$ cat config.mk
export PLATFORM = ihp-sg13g2
export DESIGN_NAME = trees_stream_ctrl_flat
export DESIGN_NICKNAME = d
export VERILOG_FILES = /design/src/rtl/trees_stream_ctrl_pkg.sv /design/src/rtl/trees_stream_ctrl_if.sv /design/src/rtl/trees_stream_ctrl.sv /design/src/flat_wrapper.sv
export SDC_FILE = /design/constraint.sdc
export NUM_CORES = 1
export LEC_CHECK = 0
export BUFFER_PORTS_ARGS = -buffer_cell sg13g2_buf_2
export CAP_MARGIN = 40
export CORE_UTILIZATION = 35
export DETAILED_ROUTE_END_ITERATION = 10
export PLACE_DENSITY_LB_ADDON = 0.25
export SYNTH_ARGS = -nofsm -noshare
export SYNTH_HDL_FRONTEND = slang
export SYNTH_SLANG_ARGS = --single-unit
$ cat constraint.sdc
create_clock -name clk -period 2.7 [get_ports clk]
set_input_delay 0.54 -clock clk [delete_from_list [all_inputs] [get_ports clk]]
set_output_delay 0.54 -clock clk [all_outputs]
set_load 0.005 [all_outputs]
$ cat src/rtl/trees_stream_ctrl_pkg.sv
// Shared types and helpers for the tree-ensemble stream front-end.
// The controller walks a one-hot-free encoded state machine. It converts
// stream words into core write strobes and drains the prediction memory.
package trees_stream_ctrl_pkg;

    localparam int DEF_N_TREES          = 16;
    localparam int DEF_N_NODE_AND_LEAFS = 256;
    localparam int DEF_N_FEATURE        = 32;
    localparam int DEF_MAX_BURST        = 5000;

    // Derived quantities for the default core configuration.
    localparam int HALF_N_FEATURE = DEF_N_FEATURE / 2;
    localparam int TREE_WORDS     = DEF_N_TREES * DEF_N_NODE_AND_LEAFS;

    typedef enum logic [2:0] {
        S_IDLE  = 3'd0,
        S_TREES = 3'd1,
        S_FEAT  = 3'd2,
        S_START = 3'd3,
        S_WAIT  = 3'd4,
        S_DRAIN = 3'd5
    } state_e;

    // Number of 64-bit prediction words that hold n byte-wide predictions.
    function automatic int unsigned ceil_div8(input int unsigned n);
        return (n + 32'd7) >> 3;
    endfunction

endpackage

$ cat src/rtl/trees_stream_ctrl_if.sv
// Upstream handshake bundle: command channel, input stream, output stream.
// The master side is the DMA/config wrapper; the slave side is the controller.
interface trees_stream_ctrl_if
    import trees_stream_ctrl_pkg::*;
#(
    parameter int BL_W = $clog2(DEF_MAX_BURST) + 1
);
    logic            cmd_valid;
    logic            cmd_ready;
    logic            cmd_trees;
    logic [BL_W-1:0] cmd_burst_len;

    logic            in_valid;
    logic            in_ready;
    logic [63:0]     in_data;

    logic            out_valid;
    logic            out_ready;
    logic [63:0]     out_data;

    modport master (
        output cmd_valid, cmd_trees, cmd_burst_len,
        input  cmd_ready,
        output in_valid, in_data,
        input  in_ready,
        input  out_valid, out_data,
        output out_ready
    );

    modport slave (
        input  cmd_valid, cmd_trees, cmd_burst_len,
        output cmd_ready,
        input  in_valid, in_data,
        output in_ready,
        output out_valid, out_data,
        input  out_ready
    );
endinterface

$ cat src/rtl/trees_stream_ctrl.sv
// Front-end controller for the tree-ensemble ping-pong core.
// It turns the DMA input stream into tree-load or feature-load writes and
// pulses start. After done it streams the packed predictions back out.
module trees_stream_ctrl
    import trees_stream_ctrl_pkg::*;
#(
    parameter int N_TREES          = DEF_N_TREES,
    parameter int N_NODE_AND_LEAFS = DEF_N_NODE_AND_LEAFS,
    parameter int N_FEATURE        = DEF_N_FEATURE,
    parameter int MAX_BURST        = DEF_MAX_BURST,
    localparam int BL_W   = $clog2(MAX_BURST) + 1,
    localparam int NODE_W = $clog2(N_NODE_AND_LEAFS),
    localparam int TREE_W = $clog2(N_TREES),
    localparam int FA_W   = $clog2(MAX_BURST * N_FEATURE / 2)
)
(
    input  logic              clk,
    input  logic              rst_n,
    trees_stream_ctrl_if.slave bus,
    output logic              load_trees,
    output logic [NODE_W-1:0] n_node,
    output logic [TREE_W-1:0] n_tree,
    output logic [63:0]       tree_nodes,
    output logic              load_features,
    output logic [FA_W-1:0]   feature_addr,
    output logic [63:0]       features2,
    output logic [BL_W-1:0]   burst_len,
    output logic              start,
    input  logic [63:0]       prediction,
    output logic [BL_W-1:0]   prediction_addr,
    input  logic              done,
    output logic              busy,
    output logic              cmd_done
);

    localparam int HALF_NF = N_FEATURE / 2;
    // One extra bit so the full feature-word total of a maximal burst fits.
    localparam int FC_W    = FA_W + 1;

    localparam logic [NODE_W-1:0] NODE_LAST = NODE_W'(N_NODE_AND_LEAFS - 1);
    localparam logic [TREE_W-1:0] TREE_LAST = TREE_W'(N_TREES - 1);

    state_e            state_q;
    logic [NODE_W-1:0] node_cnt_q;
    logic [TREE_W-1:0] tree_cnt_q;
    logic [FC_W-1:0]   feat_cnt_q;
    logic [FC_W-1:0]   feat_total_q;
    logic [BL_W-1:0]   burst_len_q;
    logic [BL_W-1:0]   prediction_addr_q;
    logic              load_trees_q;
    logic [NODE_W-1:0] n_node_q;
    logic [TREE_W-1:0] n_tree_q;
    logic [63:0]       tree_nodes_q;
    logic              load_features_q;
    logic [FA_W-1:0]   feature_addr_q;
    logic [63:0]       features2_q;
    logic              start_q;
    logic              out_valid_q;
    logic [63:0]       out_data_q;
    logic              cmd_done_q;

    logic [BL_W-1:0]   clamp_len_s;
    logic [FC_W-1:0]   feat_total_s;
    logic [BL_W-1:0]   out_last_s;

    // Clamp the requested burst length and derive the feature-word total.
    always_comb begin
        clamp_len_s = bus.cmd_burst_len;
        if (bus.cmd_burst_len > BL_W'(MAX_BURST)) begin
            clamp_len_s = BL_W'(MAX_BURST);
        end else begin
            clamp_len_s = bus.cmd_burst_len;
        end
        feat_total_s = FC_W'(int'(clamp_len_s) * HALF_NF);
        out_last_s   = BL_W'(ceil_div8(32'(burst_len_q)) - 32'd1);
    end

    // Main FSM: state, counters and every registered output toward core and DMA.
    always_ff @(posedge clk or negedge rst_n) begin
        if (!rst_n) begin
            state_q           <= S_IDLE;
            node_cnt_q        <= '0;
            tree_cnt_q        <= '0;
            feat_cnt_q        <= '0;
            feat_total_q      <= '0;
            burst_len_q       <= '0;
            prediction_addr_q <= '0;
            load_trees_q      <= 1'b0;
            n_node_q          <= '0;
            n_tree_q          <= '0;
            tree_nodes_q      <= 64'd0;
            load_features_q   <= 1'b0;
            feature_addr_q    <= '0;
            features2_q       <= 64'd0;
            start_q           <= 1'b0;
            out_valid_q       <= 1'b0;
            out_data_q        <= 64'd0;
            cmd_done_q        <= 1'b0;
        end else begin
            // Strobes are single-cycle unless re-asserted below.
            load_trees_q    <= 1'b0;
            load_features_q <= 1'b0;
            start_q         <= 1'b0;
            cmd_done_q      <= 1'b0;
            case (state_q)
                S_IDLE: begin
                    if (bus.cmd_valid) begin
                        node_cnt_q        <= '0;
                        tree_cnt_q        <= '0;
                        feat_cnt_q        <= '0;
                        prediction_addr_q <= '0;
                        if (bus.cmd_trees) begin
                            state_q <= S_TREES;
                        end else begin
                            burst_len_q  <= clamp_len_s;
                            feat_total_q <= feat_total_s;
                            // An empty burst has nothing to load or run.
                            if (clamp_len_s == '0) begin
                                cmd_done_q <= 1'b1;
                                state_q    <= S_IDLE;
                            end else begin
                                state_q <= S_FEAT;
                            end
                        end
                    end
                end
                S_TREES: begin
                    if (bus.in_valid) begin
                        load_trees_q <= 1'b1;
                        tree_nodes_q <= bus.in_data;
                        n_node_q     <= node_cnt_q;
                        n_tree_q     <= tree_cnt_q;
                        if (node_cnt_q == NODE_LAST) begin
                            node_cnt_q <= '0;
                            if (tree_cnt_q == TREE_LAST) begin
                                tree_cnt_q <= '0;
                                cmd_done_q <= 1'b1;
                                state_q    <= S_IDLE;
                            end else begin
                                tree_cnt_q <= tree_cnt_q + TREE_W'(1);
                            end
                        end else begin
                            node_cnt_q <= node_cnt_q + NODE_W'(1);
                        end
                    end
                end
                S_FEAT: begin
                    if (bus.in_valid) begin
                        load_features_q <= 1'b1;
                        features2_q     <= bus.in_data;
                        feature_addr_q  <= feat_cnt_q[FA_W-1:0];
                        feat_cnt_q      <= feat_cnt_q + FC_W'(1);
                        if (feat_cnt_q == (feat_total_q - FC_W'(1))) begin
                            state_q <= S_START;
                        end
                    end
                end
                S_START: begin
                    // The final feature write landed on the previous cycle.
                    start_q <= 1'b1;
                    state_q <= S_WAIT;
                end
                S_WAIT: begin
                    if (done) begin
                        prediction_addr_q <= '0;
                        out_valid_q       <= 1'b0;
                        state_q           <= S_DRAIN;
                    end
                end
                S_DRAIN: begin
                    if (!out_valid_q) begin
                        // Capture the combinational read of the current address.
                        out_valid_q <= 1'b1;
                        out_data_q  <= prediction;
                    end else if (bus.out_ready) begin
                        out_valid_q <= 1'b0;
                        if (prediction_addr_q == out_last_s) begin
                            cmd_done_q <= 1'b1;
                            state_q    <= S_IDLE;
                        end else begin
                            prediction_addr_q <= prediction_addr_q + BL_W'(1);
                        end
                    end
                end
                default: begin
                    state_q <= S_IDLE;
                end
            endcase
        end
    end

    assign bus.cmd_ready = (state_q == S_IDLE);
    assign bus.in_ready  = (state_q == S_TREES) || (state_q == S_FEAT);
    assign bus.out_valid = out_valid_q;
    assign bus.out_data  = out_data_q;
    assign busy          = (state_q != S_IDLE);

    assign load_trees      = load_trees_q;
    assign n_node          = n_node_q;
    assign n_tree          = n_tree_q;
    assign tree_nodes      = tree_nodes_q;
    assign load_features   = load_features_q;
    assign feature_addr    = feature_addr_q;
    assign features2       = features2_q;
    assign burst_len       = burst_len_q;
    assign start           = start_q;
    assign prediction_addr = prediction_addr_q;
    assign cmd_done        = cmd_done_q;

endmodule
$ cat src/flat_wrapper.sv
// flat-port wrapper written by rule: the top's interface ports become plain ports
module trees_stream_ctrl_flat import trees_stream_ctrl_pkg::*;
#(
    parameter int N_TREES          = DEF_N_TREES,
    parameter int N_NODE_AND_LEAFS = DEF_N_NODE_AND_LEAFS,
    parameter int N_FEATURE        = DEF_N_FEATURE,
    parameter int MAX_BURST        = DEF_MAX_BURST,
    localparam int BL_W   = $clog2(MAX_BURST) + 1,
    localparam int NODE_W = $clog2(N_NODE_AND_LEAFS),
    localparam int TREE_W = $clog2(N_TREES),
    localparam int FA_W   = $clog2(MAX_BURST * N_FEATURE / 2)
)
  (clk, rst_n, load_trees, n_node, n_tree, tree_nodes, load_features, feature_addr, features2, burst_len, start, prediction, prediction_addr, done, busy, cmd_done, bus_cmd_valid, bus_cmd_trees, bus_cmd_burst_len, bus_cmd_ready, bus_in_valid, bus_in_data, bus_in_ready, bus_out_valid, bus_out_data, bus_out_ready);
  trees_stream_ctrl_if bus_i ();
  input  logic clk;
  input  logic rst_n;
  output logic load_trees;
  output logic [NODE_W-1:0] n_node;
  output logic [TREE_W-1:0] n_tree;
  output logic [63:0] tree_nodes;
  output logic load_features;
  output logic [FA_W-1:0] feature_addr;
  output logic [63:0] features2;
  output logic [BL_W-1:0] burst_len;
  output logic start;
  input  logic [63:0] prediction;
  output logic [BL_W-1:0] prediction_addr;
  input  logic done;
  output logic busy;
  output logic cmd_done;
  input wire logic [$bits(bus_i.cmd_valid)-1:0] bus_cmd_valid;
  input wire logic [$bits(bus_i.cmd_trees)-1:0] bus_cmd_trees;
  input wire logic [$bits(bus_i.cmd_burst_len)-1:0] bus_cmd_burst_len;
  output wire logic [$bits(bus_i.cmd_ready)-1:0] bus_cmd_ready;
  input wire logic [$bits(bus_i.in_valid)-1:0] bus_in_valid;
  input wire logic [$bits(bus_i.in_data)-1:0] bus_in_data;
  output wire logic [$bits(bus_i.in_ready)-1:0] bus_in_ready;
  output wire logic [$bits(bus_i.out_valid)-1:0] bus_out_valid;
  output wire logic [$bits(bus_i.out_data)-1:0] bus_out_data;
  input wire logic [$bits(bus_i.out_ready)-1:0] bus_out_ready;
  assign bus_i.cmd_valid = bus_cmd_valid;
  assign bus_i.cmd_trees = bus_cmd_trees;
  assign bus_i.cmd_burst_len = bus_cmd_burst_len;
  assign bus_cmd_ready = bus_i.cmd_ready;
  assign bus_i.in_valid = bus_in_valid;
  assign bus_i.in_data = bus_in_data;
  assign bus_in_ready = bus_i.in_ready;
  assign bus_out_valid = bus_i.out_valid;
  assign bus_out_data = bus_i.out_data;
  assign bus_i.out_ready = bus_out_ready;
  trees_stream_ctrl #(.N_TREES(N_TREES), .N_NODE_AND_LEAFS(N_NODE_AND_LEAFS), .N_FEATURE(N_FEATURE), .MAX_BURST(MAX_BURST)) u_core (.clk(clk), .rst_n(rst_n), .bus(bus_i), .load_trees(load_trees), .n_node(n_node), .n_tree(n_tree), .tree_nodes(tree_nodes), .load_features(load_features), .feature_addr(feature_addr), .features2(features2), .burst_len(burst_len), .start(start), .prediction(prediction), .prediction_addr(prediction_addr), .done(done), .busy(busy), .cmd_done(cmd_done));
endmodule
; Yosys cells after proc, flatten, opt, wreduce, memory -nomap -nowiden
; Index checks and enable logic that the tools add are counted.
[totals]
romBits = 0
n_memories = 0
reg_bits = 287
input_bits = 149
ram_bits = 0
latchBits = 0
output_inout_bits = 257
[classes]
n_div = 0
shifts = 0
add_sub_neg = 7
muxes = 50
n_eq_ne = 20
reduce_logical = 18
multipliers = 0
magnitude_cmp = 1
bitwise = 2
[ops]
columns = op, count
row1 = 2-to-1 mux 14 bit, 6
row2 = case mux 14 bit (3 select lines), 1
row3 = 2-to-1 mux 18 bit, 2
row4 = case mux 18 bit (2 select lines), 1
row5 = 2-to-1 mux 3 bit, 11
row6 = 2-to-1 mux 8 bit, 3
row7 = adder 18 x 1 -> 18 bit (second input constant), 1
row8 = equality test 18 bit, 1
row9 = case mux 3 bit (6 select lines), 1
row10 = subtractor 18 x 1 -> 18 bit (second input constant), 1
row11 = 2-to-1 mux 1 bit, 16
row12 = 2-to-1 mux 4 bit, 4
row13 = case mux 8 bit (2 select lines), 1
row14 = adder 14 x 3 -> 15 bit (second input constant), 1
row15 = adder 14 x 1 -> 14 bit (second input constant), 1
row16 = equality test 14 bit, 1
row17 = greater-than comparator 14 x 13 -> 1 bit (second input constant), 1
row18 = logical NOT 14 bit, 1
row19 = subtractor 14 x 1 -> 14 bit (second input constant), 1
row20 = != test 2 bit (second input constant), 6
row21 = != test 2 x 1 -> 1 bit (second input constant), 5
row22 = AND reduction 10 bit, 1
row23 = AND reduction 3 bit, 3
row24 = adder 8 x 1 -> 8 bit (second input constant), 1
row25 = other kinds (18), 27

; Longest topological paths before layout
; Gate-level depths: netlist of the first run.
[depth]
depth_word = 7
ltp_mapped = 13

; Worst setup path before layout of the first run
; No wires, ideal clock.
[synth_timing]
path_kind = register -> register
startpoint = register u_core.burst_len_q[0] (netlist: u_core.burst_len[0])
endpoint = register u_core.state_q[2]
slack_ns = 0.948
setup_ns = 0.119
n_path_buf = 3
stages_incl_launch_ff = 12
arrival_time_ns = 1.633
cell_sequence = dfrbpq_1 buf_16 or4_1 buf_2 nor4_2 a21o_1 a221oi_1 nor4_2 and2_1 buf_2 nand3_1 a21o_1
[synth_via]
elab_chain_len = 5
elab_cells_between_ends = 8
[synth_lines]
columns = item, line
row1 = from (decl), trees_stream_ctrl.sv:48  ; logic [BL_W-1:0] burst_len_q;
row2 = from (signal assigned), trees_stream_ctrl.sv:115  ; burst_len_q <= clamp_len_s;
row3 = adder 14 x 3 -> 15 bit, trees_stream_ctrl_pkg.sv:26  ; return (n + 32'd7) >> 3;
row4 = subtractor 14 x 1 -> 14 bit, trees_stream_ctrl.sv:75  ; out_last_s = BL_W'(ceil_div8(32'(burst_len_q)) - 32'd1);
row5 = equality test 14 bit, trees_stream_ctrl.sv:177  ; if (prediction_addr_q == out_last_s) begin
row6 = != test 2 x 1 -> 1 bit (no source line), n/a
row7 = AND reduction 10 bit (no source line) *, n/a
row8 = to (signal assigned), trees_stream_ctrl.sv:81  ; state_q <= S_IDLE;
row9 = to (signal assigned), trees_stream_ctrl.sv:179  ; state_q <= S_IDLE;
row10 = to (signal assigned), trees_stream_ctrl.sv:186  ; state_q <= S_IDLE;
row11 = to (decl), trees_stream_ctrl.sv:43  ; state_e state_q;
; Mark *: on every way between the ends. The rest lies on a longest branch, timed or not.
; A chain may end at the register's enable or synchronous reset.

; Final worst setup path of the first run
[layout_timing]
startpoint = register u_core.burst_len_q[1] (netlist: u_core.burst_len[1])
endpoint = register u_core.prediction_addr_q[4] (netlist: u_core.prediction_addr[4])
[layout_via]
elab_chain_len = 5
[layout_lines]
columns = item, line
row1 = adder 14 x 3 -> 15 bit, trees_stream_ctrl_pkg.sv:26
row2 = subtractor 14 x 1 -> 14 bit, trees_stream_ctrl.sv:75
row3 = equality test 14 bit, trees_stream_ctrl.sv:177
row4 = != test 2 bit (no source line), n/a
row5 = AND reduction 6 bit (no source line), n/a
row6 = to (signal assigned), trees_stream_ctrl.sv:181  ; prediction_addr_q <= prediction_addr_q + BL_W'(1);
row7 = to (decl), trees_stream_ctrl.sv:49  ; logic [BL_W-1:0] prediction_addr_q;
; No other way between the ends.

==> results of run 1 <==
layout by cell type (no fill, tap or decap), drive strengths merged, types with 5 or more instances in the layout:
cell / Yosys / layout
buf: 78 / 564
dfrbpq: 286 / 286
mux2: 218 / 218
inv: 55 / 56
nand2: 55 / 55
o21ai: 47 / 47
nor2: 45 / 45
a22oi: 29 / 29
nand3: 28 / 28
nor3: 25 / 25
a21oi: 23 / 23
nor4: 20 / 20
xor2: 14 / 14
a21o: 14 / 14
and2: 14 / 14
xnor2: 13 / 13
nand4: 12 / 12
nand2b: 8 / 8
nand3b: 8 / 8
nor2b: 8 / 8
or2: 7 / 7
a221oi: 6 / 6
and3: 6 / 6
and4: 5 / 5
worst reg2reg max path, delay by kind of cell, from the launching register on:
family,cells,stage delay (ns)
buf+inv,1,0.17
mux,1,0.10
flops,1,0.24
compound gates,3,0.51
simple gates,4,1.10
through the flow:
| step | util [%] | cell area, sq um |
|---|---|---|
| final | 44.48 | 28710 |
| after detailed placement | 41.33 | 26680 |
| after floorplan | - | 22840 |
| after CTS | 44.48 | 28710 |
| after global routing | 44.48 | 28710 |
| after global placement | 41.33 | 26680 |
path summary, 6_finish.rpt:
check                                     from                         to  slack, ns
max                        u_core.burst_len[1]  u_core.prediction_addr[4]       0.46
min                           u_core.n_node[7]           u_core.n_node[7]       0.28
max reg2reg                u_core.burst_len[1]  u_core.prediction_addr[4]       0.46
min reg2reg                   u_core.n_node[7]           u_core.n_node[7]       0.28
max in group asynchronous                rst_n       u_core.feat_cnt_q[9]       1.42
min in group asynchronous                rst_n       u_core.features2[39]       0.72
power by group through the flow:
stage / clock [mW] / combinational (mW) / sequential (mW)
2_1_floorplan: 0 / 1.84 / 8.52
3_3_place_gp: 0 / 3.63 / 8.66
3_5_place_dp: 0 / 3.64 / 8.69
4_1_cts: 3.69 / 3.67 / 8.65
5_1_grt: 3.84 / 3.95 / 8.78
6_report: 3.64 / 3.62 / 8.63
kinds of logic after synthesis:
logic type | after synthesis
multiplexers | 218
AO/OA/AOI/OAI | 119
AND/OR/NAND/NOR | 247
XOR/XNOR | 27
buffers and inverters | 133
flip-flops | 286
other | 1
area by class of cell:
| class | instances | area (sq um) |
|---|---|---|
| fillers | 3752 | 35840 |
| flip-flops and latches | 286 | 14010 |
| multi-input cells | 611 | 7844 |
| repair buffers | 515 | 4518 |
| clock buffers | 49 | 2027 |
| inverters | 55 | 299.4 |
| clock inverters | 1 | 7.258 |
| tie cells | 1 | 7.258 |
sequential cells by signal, summed over array words and instances, names as in the netlist, 3 cells and up:
name,flops
u_core.n_tree,4
u_core.feat_cnt_q,18
u_core.features2,64
u_core.feature_addr,17
u_core.tree_nodes,64
u_core.state_q,3
u_core.prediction_addr,14
u_core.bus.out_data,64
u_core.tree_cnt_q,4
u_core.n_node,8
u_core.burst_len,13
u_core.node_cnt_q,8
routing by layer:
metal	GRT usage, %	part of all wire, %	up-vias
Metal1	-	-	4800
Metal2	19.41	52	4369
Metal3	13.36	46	123
Metal4	0.04064	1.2	0
Metal5	0	0	-
==> flow_summary.ini, run 1 <==
[cts]
clockRootBuffer = buf_8
hold_buffers = 0
cts_buffer_depth = 3
clk_latency_ns = 0.31
cts_tree = built
cts_buffers = 45
cts.sinks = 286
clkTransAtPathRegs_ns = 0.03
cts_setup_buffers = 0
cts_resized = 0
ctsHtreeMaxLevel = 3

[worst_setup_path]
max_stage_delay_ns = 0.45
worstSetupPathType = reg -> reg
cp_top_family = simple AND/OR/NAND/NOR gates
worstPathRequired_ns = 2.89
end_kind = register
start_kind = register
crit_fanout = 8
r2r_cells = 9
path_buf_inv = 1
worstPathArrival_ns = 2.43
crit_chain = nor3_2 -> nand4_1 -> o21ai_1 -> a21oi_1 -> nor4_2 -> a21oi_1 -> buf_1 -> and2_1 -> mux2_1
cp.depth = 9
cpMostUsedCell = a21oi_1
slowest_stage = nand4_1

[place]
hpwlAfterDp_um = 42970
dp_slack_ns = 0.5167
portBuffers = 404
gp_congestion = 0.5423
place_inst = 1468

[synthesis]
ys_ff_latch = 286
ys.flop_type = dfrbpq_1
synth_cell_type_count = 37
synthTopCellsByArea = dfrbpq_1 61%, mux2_1 17%, buf_1 1.9%, o21ai_1 1.9%, nand2_1 1.7%
synth.area.mux_share_pct = 17.33
synth_fp_nets = 1180
synth_compound_area_share_pct = 5.343
synth_area_per_cell_sq_um = 22.15
synth_comb_area_leader = multiplexers
synth_area_sq_um = 22840
synth_top_area_share_pct = 61.36
yosysTopAreaCell = dfrbpq_1
synth_warnings = 1
yosysMostFrequentCell = dfrbpq_1
synth-xor-area-share_pct = 1.716
synth_common_cells = 286 x dfrbpq_1, 217 x mux2_1, 60 x buf_1, 55 x inv_1, 55 x nand2_1
synthCells = 1031
synth_seq_area_share_pct = 61.36
yosys.area_share.simple_pct = 9.956

[status]
status = finished, final reports clean

[hold_path]
hold_depth = 2
hp-class = reg -> reg

[cells_and_area]
drive_gt1_share_pct = 30.96
area_delta_synth_final_pct = 25.74
nNetsFinal = 1664
final_cells = 1518
num_antenna_cells = 0

[timing]
fin_crit_ns = 2.244
period_share_pct = 83.10
worstMarginPinSlew_ns = 0.4364
drv_fanout = 0
rsz0062_at_grt = no
hold_violations = 0
layout_setup_ws_ns = 0.4562
finalSetupTns_ns = 0
timing.hold.ws_ns = 0.2814
max_freq_mhz = 445.7
clock_skew_ns = 0.01282
maxSlewViolCount = 0
setup_viol = 0
timing.slew.headroom_pct = 82.59

[pwr]
power_leakage_nw = 2443
irDropWorstVdd_uv = 5566
comb_power_share_pct = 22.8
swShare_pct = 21.87
p_int_mw = 12.41
p_total_mw = 15.89
p_per_area_nw_per_um2 = 553.4
p_seq_share_pct = 54.3
power_switching_mw = 3.475
clkPwrFrac_pct = 22.9

[drt]
wl_um = 53250
wl_metal3_um = 24710
drt_iter0_markers = 410
drt-wirelength-per-cell_um = 35.08
wl_metal4_um = 645
dr.pass1.iters = 4
route.vias.total = 9292
ant_nets = 0
via_per_inst = 6.121
drc = 0
wl_metal2_um = 27900

[global_routing]
gr-total-overflow = 0
antenna_found_initial = 0
grt_pass1_vias = 9995
grt_max_degree = 9
grtUsageTotal_pct = 8.057
grt_pass1_wl_um = 78420

[floorplan]
die-area_sq_um = 84350
rows = 67
fp.dieH_um = 290.4
tapCellCount = 0
dieWidth_um = 290.4
ioPinCount = 406
initial_utilization_pct = 35.38
design.core.area_sq_um = 64550

[job]
cap_violations = 0
(Power assumes the default switching activity.)
==> inputs of run 2 (changes only) <==
==> constraint.sdc (replaced) <==
create_clock -name clk -period 2.1 [get_ports clk]
set_input_delay 0.42 -clock clk [delete_from_list [all_inputs] [get_ports clk]]
set_output_delay 0.42 -clock clk [all_outputs]
set_load 0.005 [all_outputs]
==> run 2 against run 1 <==
Combinational power rose by 30%. Final cell count increased by 1.3%. Routed wire length is 1.1% higher.
==> flow_summary.ini, run 2 (synthesized netlist as in run 1, its figures left out) <==
[floorplan]
initial_utilization_pct = 35.38
ioPinCount = 406
rows = 67
dieWidth_um = 290.4
die-area_sq_um = 84350
tapCellCount = 0
design.core.area_sq_um = 64550
fp.dieH_um = 290.4

[timing]
fin_crit_ns = 1.909
finalSetupTns_ns = 0
maxSlewViolCount = 0
hold_violations = 0
rsz0062_at_grt = no
max_freq_mhz = 523.9
clock_skew_ns = 0.01299
drv_fanout = 0
timing.slew.headroom_pct = 84.97
period_share_pct = 90.89
setup_viol = 0
worstMarginPinSlew_ns = 0.3770

[cts]
cts_tree = built
hold_buffers = 0
cts_buffer_depth = 3
cts.sinks = 286
cts_setup_buffers = 0
clkTransAtPathRegs_ns = 0.03
clockRootBuffer = buf_8
clk_latency_ns = 0.31
ctsHtreeMaxLevel = 3
cts_buffers = 45
cts_resized = 0

[pwr]
power_leakage_nw = 2435
irDropWorstVdd_uv = 13420
p_per_area_nw_per_um2 = 709.1

[global_routing]
grt_pass1_wl_um = 78720
gr-total-overflow = 0
antenna_found_initial = 0
grtUsageTotal_pct = 8.117
grt_max_degree = 9
grt_pass1_vias = 10158

[worst_setup_path]
cpMostUsedCell = nor4_2
slowest_stage = or4_1
end_kind = register
path_buf_inv = 1
crit_fanout = 8
start_kind = register
worstSetupPathType = reg -> reg
crit_chain = or4_1 -> nor4_2 -> a21o_1 -> a221oi_1 -> nor4_2 -> buf_1 -> a21oi_2 -> mux2_1 -> o21ai_1
worstPathArrival_ns = 2.08
max_stage_delay_ns = 0.31
worstPathRequired_ns = 2.28
cp_top_family = simple AND/OR/NAND/NOR gates

[cells_and_area]
most-common-layout-cells = 410 x buf_2, 286 x dfrbpq_1, 217 x mux2_1
layout_commonest_cell = buf_2
area_delta_synth_final_pct = 26.70
final_util_pct = 44.82
nNetsFinal = 1683
num_antenna_cells = 0
drive_gt1_share_pct = 31.16

[drt]
drt_iter0_markers = 418
wl_metal2_um = 28300
wl_um = 53820
drc = 0
ant_nets = 0
wl_metal3_um = 25000
route.vias.total = 9341
dr.max_layer_used = Metal4
drt-wirelength-per-cell_um = 35.01
wl_metal4_um = 517
via_per_inst = 6.077
dr.pass1.iters = 5

[place]
gp_congestion = 0.5370
portBuffers = 404
hpwlAfterDp_um = 43420

[hold_path]
hp-class = reg -> reg

[status]
status = finished, final reports clean

[job]
cap_violations = 0
[run 2: cell count changes in the layout (fill, tap and decap cells not counted)]
cell	change
buf_1	+10
buf_8	+3
buf_2	+2
buf_4	+4
[run 2: worst min-delay path, delay by kind of cell (launching register included)]
| family | cells | cell delay, ns |
|---|---|---|
| compound gates | 1 | 0.04 |
| flops | 1 | 0.17 |
| simple gates | 1 | 0.03 |
[run 2: per-layer routing]
layer   GRT usage, %  vias to the layer above
Metal5             0                        -
Metal4       0.04572                        0
Metal3         13.52                       95
Metal2         19.46                     4406
Metal1             -                     4840
[run 2: worst paths after layout]
path	startpoint	endpoint	slack, ns	cells past startpoint
min in group asynchronous	rst_n	u_core.features2[37]	0.42	1
max in group asynchronous	rst_n	u_core.features2[31]	1.00	5
hold / removal	u_core.n_tree[0]	u_core.n_tree[0]	0.28	2
setup reg to reg	u_core.burst_len[0]	u_core.prediction_addr[2]	0.19	9
setup / recovery	u_core.burst_len[0]	u_core.prediction_addr[2]	0.19	9
hold reg to reg	u_core.n_tree[0]	u_core.n_tree[0]	0.28	2
[run 2: where the power goes]
group          switching [mW]  internal [mW]
clock network            1.62           3.07
registers               0.848           10.3
logic                    2.05           2.67
[run 2: metrics by stage]
stage               worst slack [ns]  area, sq um  total power [mW]  cells  hold WS, ns
floorplan                     0.3477        22840             13.31   1031       0.2702
global placement              0.2262        26880             15.86   1485       0.2769
detailed placement            0.1889        26880             15.90   1486       0.2781
CTS                           0.1665        28920             20.65   1536       0.2523
global route                0.001480        28930             21.38   1537       0.2472
finish                        0.1912        28930             20.51   1537       0.2822
[run 2: layout make-up]
cell class | count | area [sq um]
clock inverter | 1 | 7.258
multi-input combinational | 611 | 7844
clock buffer | 49 | 2027
sequential | 286 | 14010
fill | 3728 | 35620
timing repair buffer | 534 | 4737
tie | 1 | 7.258
inverter | 55 | 299.4
==> inputs of run 3 (changes only) <==
--- a/config.mk
+++ b/config.mk
@@ -9,7 +9,6 @@
 export CAP_MARGIN = 40
 export CORE_UTILIZATION = 35
 export DETAILED_ROUTE_END_ITERATION = 10
-export PLACE_DENSITY_LB_ADDON = 0.25
 export SYNTH_ARGS = -nofsm -noshare
 export SYNTH_HDL_FRONTEND = slang
 export SYNTH_SLANG_ARGS = --single-unit
==> run 3 against run 2 <==
Worst setup slack got worse by 0.063 ns. First-iteration DRC count increased by 45%. Sequential cell count unchanged. Critical path type unchanged. Highest routed layer unchanged.
==> flow_summary.ini, run 3 (synthesized netlist as in run 1, its figures left out) <==
[global_routing]
grt_pass1_wl_um = 79210
grt_pass1_vias = 10161
antenna_found_initial = 0
grtUsageTotal_pct = 8.120
gr-total-overflow = 0
grt_max_degree = 9

[cells_and_area]
drive_gt1_share_pct = 31.73
area_delta_synth_final_pct = 26.68
layout_commonest_cell = buf_2
multi_input_area_sq_um = 7862
most-common-layout-cells = 423 x buf_2, 286 x dfrbpq_1, 217 x mux2_1
nFillCells = 3687
num_antenna_cells = 0
nNetsFinal = 1684
final_cells = 1538
design_area_sq_um = 28930
seqCellArea_sq_um = 14010

[floorplan]
ioPinCount = 406
initial_utilization_pct = 35.38
tapCellCount = 0
design.core.area_sq_um = 64550
dieWidth_um = 290.4
fp.dieH_um = 290.4
die-area_sq_um = 84350
rows = 67

[timing]
timing.slew.headroom_pct = 83.50
period_share_pct = 93.88
setup_viol = 0
max_freq_mhz = 507.2
worstMarginPinSlew_ns = 0.4137
layout_setup_ws_ns = 0.1286
hold_violations = 0
finalSetupTns_ns = 0
timing.hold.ws_ns = 0.2802
drv_fanout = 0
maxSlewViolCount = 0
fin_crit_ns = 1.971
clock_skew_ns = 0.008261

[cts]
cts_buffer_depth = 3
cts_tree = built
clockRootBuffer = buf_8
clk_latency_ns = 0.31
ctsHtreeMaxLevel = 3
clkTransAtPathRegs_ns = 0.03
cts_buffers = 45
cts.sinks = 286

[worst_setup_path]
worstPathRequired_ns = 2.28
crit_fanout = 8
worstSetupStartpoint = u_core.burst_len[6]
slowest_stage = dfrbpq_1
r2r-end = u_core.prediction_addr[2]
start_kind = register
max_stage_delay_ns = 0.26
r2r_cells = 11
r2r-start = u_core.burst_len[6]
r2r_slack_ns = 0.13
crit_end = u_core.prediction_addr[2]
crit_chain = nor4_2 -> nand4_1 -> buf_2 -> buf_1 -> or3_2 -> a21oi_1 -> nor4_2 -> buf_1 -> a21oi_2 -> mux2_1 -> o21ai_1
path_buf_inv = 3
cp.depth = 11
worstPathArrival_ns = 2.15
worstSetupPathType = reg -> reg
end_kind = register
cp_top_family = simple AND/OR/NAND/NOR gates

[drt]
dr.pass1.iters = 4
ant_nets = 0
route.vias.total = 9509
via_per_inst = 6.183
drc = 0
drt-wirelength-per-cell_um = 35.04
drt_iter0_markers = 608
wl_um = 53890

[status]
status = finished, final reports clean

[pwr]
p_per_area_nw_per_um2 = 709.2
power_leakage_nw = 2444
irDropWorstVdd_uv = 11510

[place]
hpwlAfterDp_um = 43180
place_inst = 1479
gp_congestion = 0.5486
portBuffers = 404
dp_slack_ns = 0.1192
dpl_cell_area_sq_um = 26810

[hold_path]
hp-class = reg -> reg
hold_depth = 2

[job]
cap_violations = 0
-- run 3: worst min-delay path by stage --
stage / startpoint / endpoint / slack [ns]
2_1_floorplan: u_core.feature_addr[10] / u_core.feature_addr[10] / 0.27
3_3_place_gp: u_core.n_tree[0] / u_core.n_tree[0] / 0.27
3_5_place_dp: u_core.n_tree[0] / u_core.n_tree[0] / 0.28
4_1_cts: bus_cmd_burst_len[7] / u_core.burst_len[7] / 0.26
5_1_grt: bus_cmd_burst_len[6] / u_core.burst_len[6] / 0.25
6_report: u_core.n_tree[0] / u_core.n_tree[0] / 0.28
-- run 3: what timing repair did --
action | 4_1_cts | 5_1_grt
setup buffers | 0 | 9
endpoints found under the setup margin | 0 | 9
hold buffers | 0 | 0
gates resized for setup | 0 | 2
-- run 3: per-layer routing --
layer   vias to the layer above  wire length (um)  track usage (%)
Metal1                     4832                 -                -
Metal2                     4495             28010            19.77
Metal3                      182             24720            13.28
Metal4                        0              1160          0.05588
Metal5                        -                 0                0
-- run 3: per-stage QoR --
step | util [%] | total power, mW
after floorplan | - | 13.31
after global placement | 41.53 | 15.79
after detailed placement | 41.53 | 15.86
after CTS | 44.68 | 20.59
after global routing | 44.82 | 21.38
final | 44.82 | 20.52
-- run 3: layout make-up --
cell class,count,area share (%)
Tie cell,1,0.02509
Clock inverter,1,0.02509
Inverter,55,1.035
Multi-Input combinational cell,611,27.18
Sequential cell,286,48.43
Timing Repair Buffer,535,16.30
Clock buffer,49,7.006
-- run 3: tightest hold or removal path, stage by stage, from the launching register on --
cell,delay [ns]
dfrbpq_1,0.17
nand2_1,0.04
o21ai_1,0.04
-- run 3: where the power goes --
group | switching [mW] | internal (mW)
sequential | 0.870 | 10.3
clock | 1.60 | 3.07
combinational | 2.04 | 2.68
total | 4.51 | 16.0
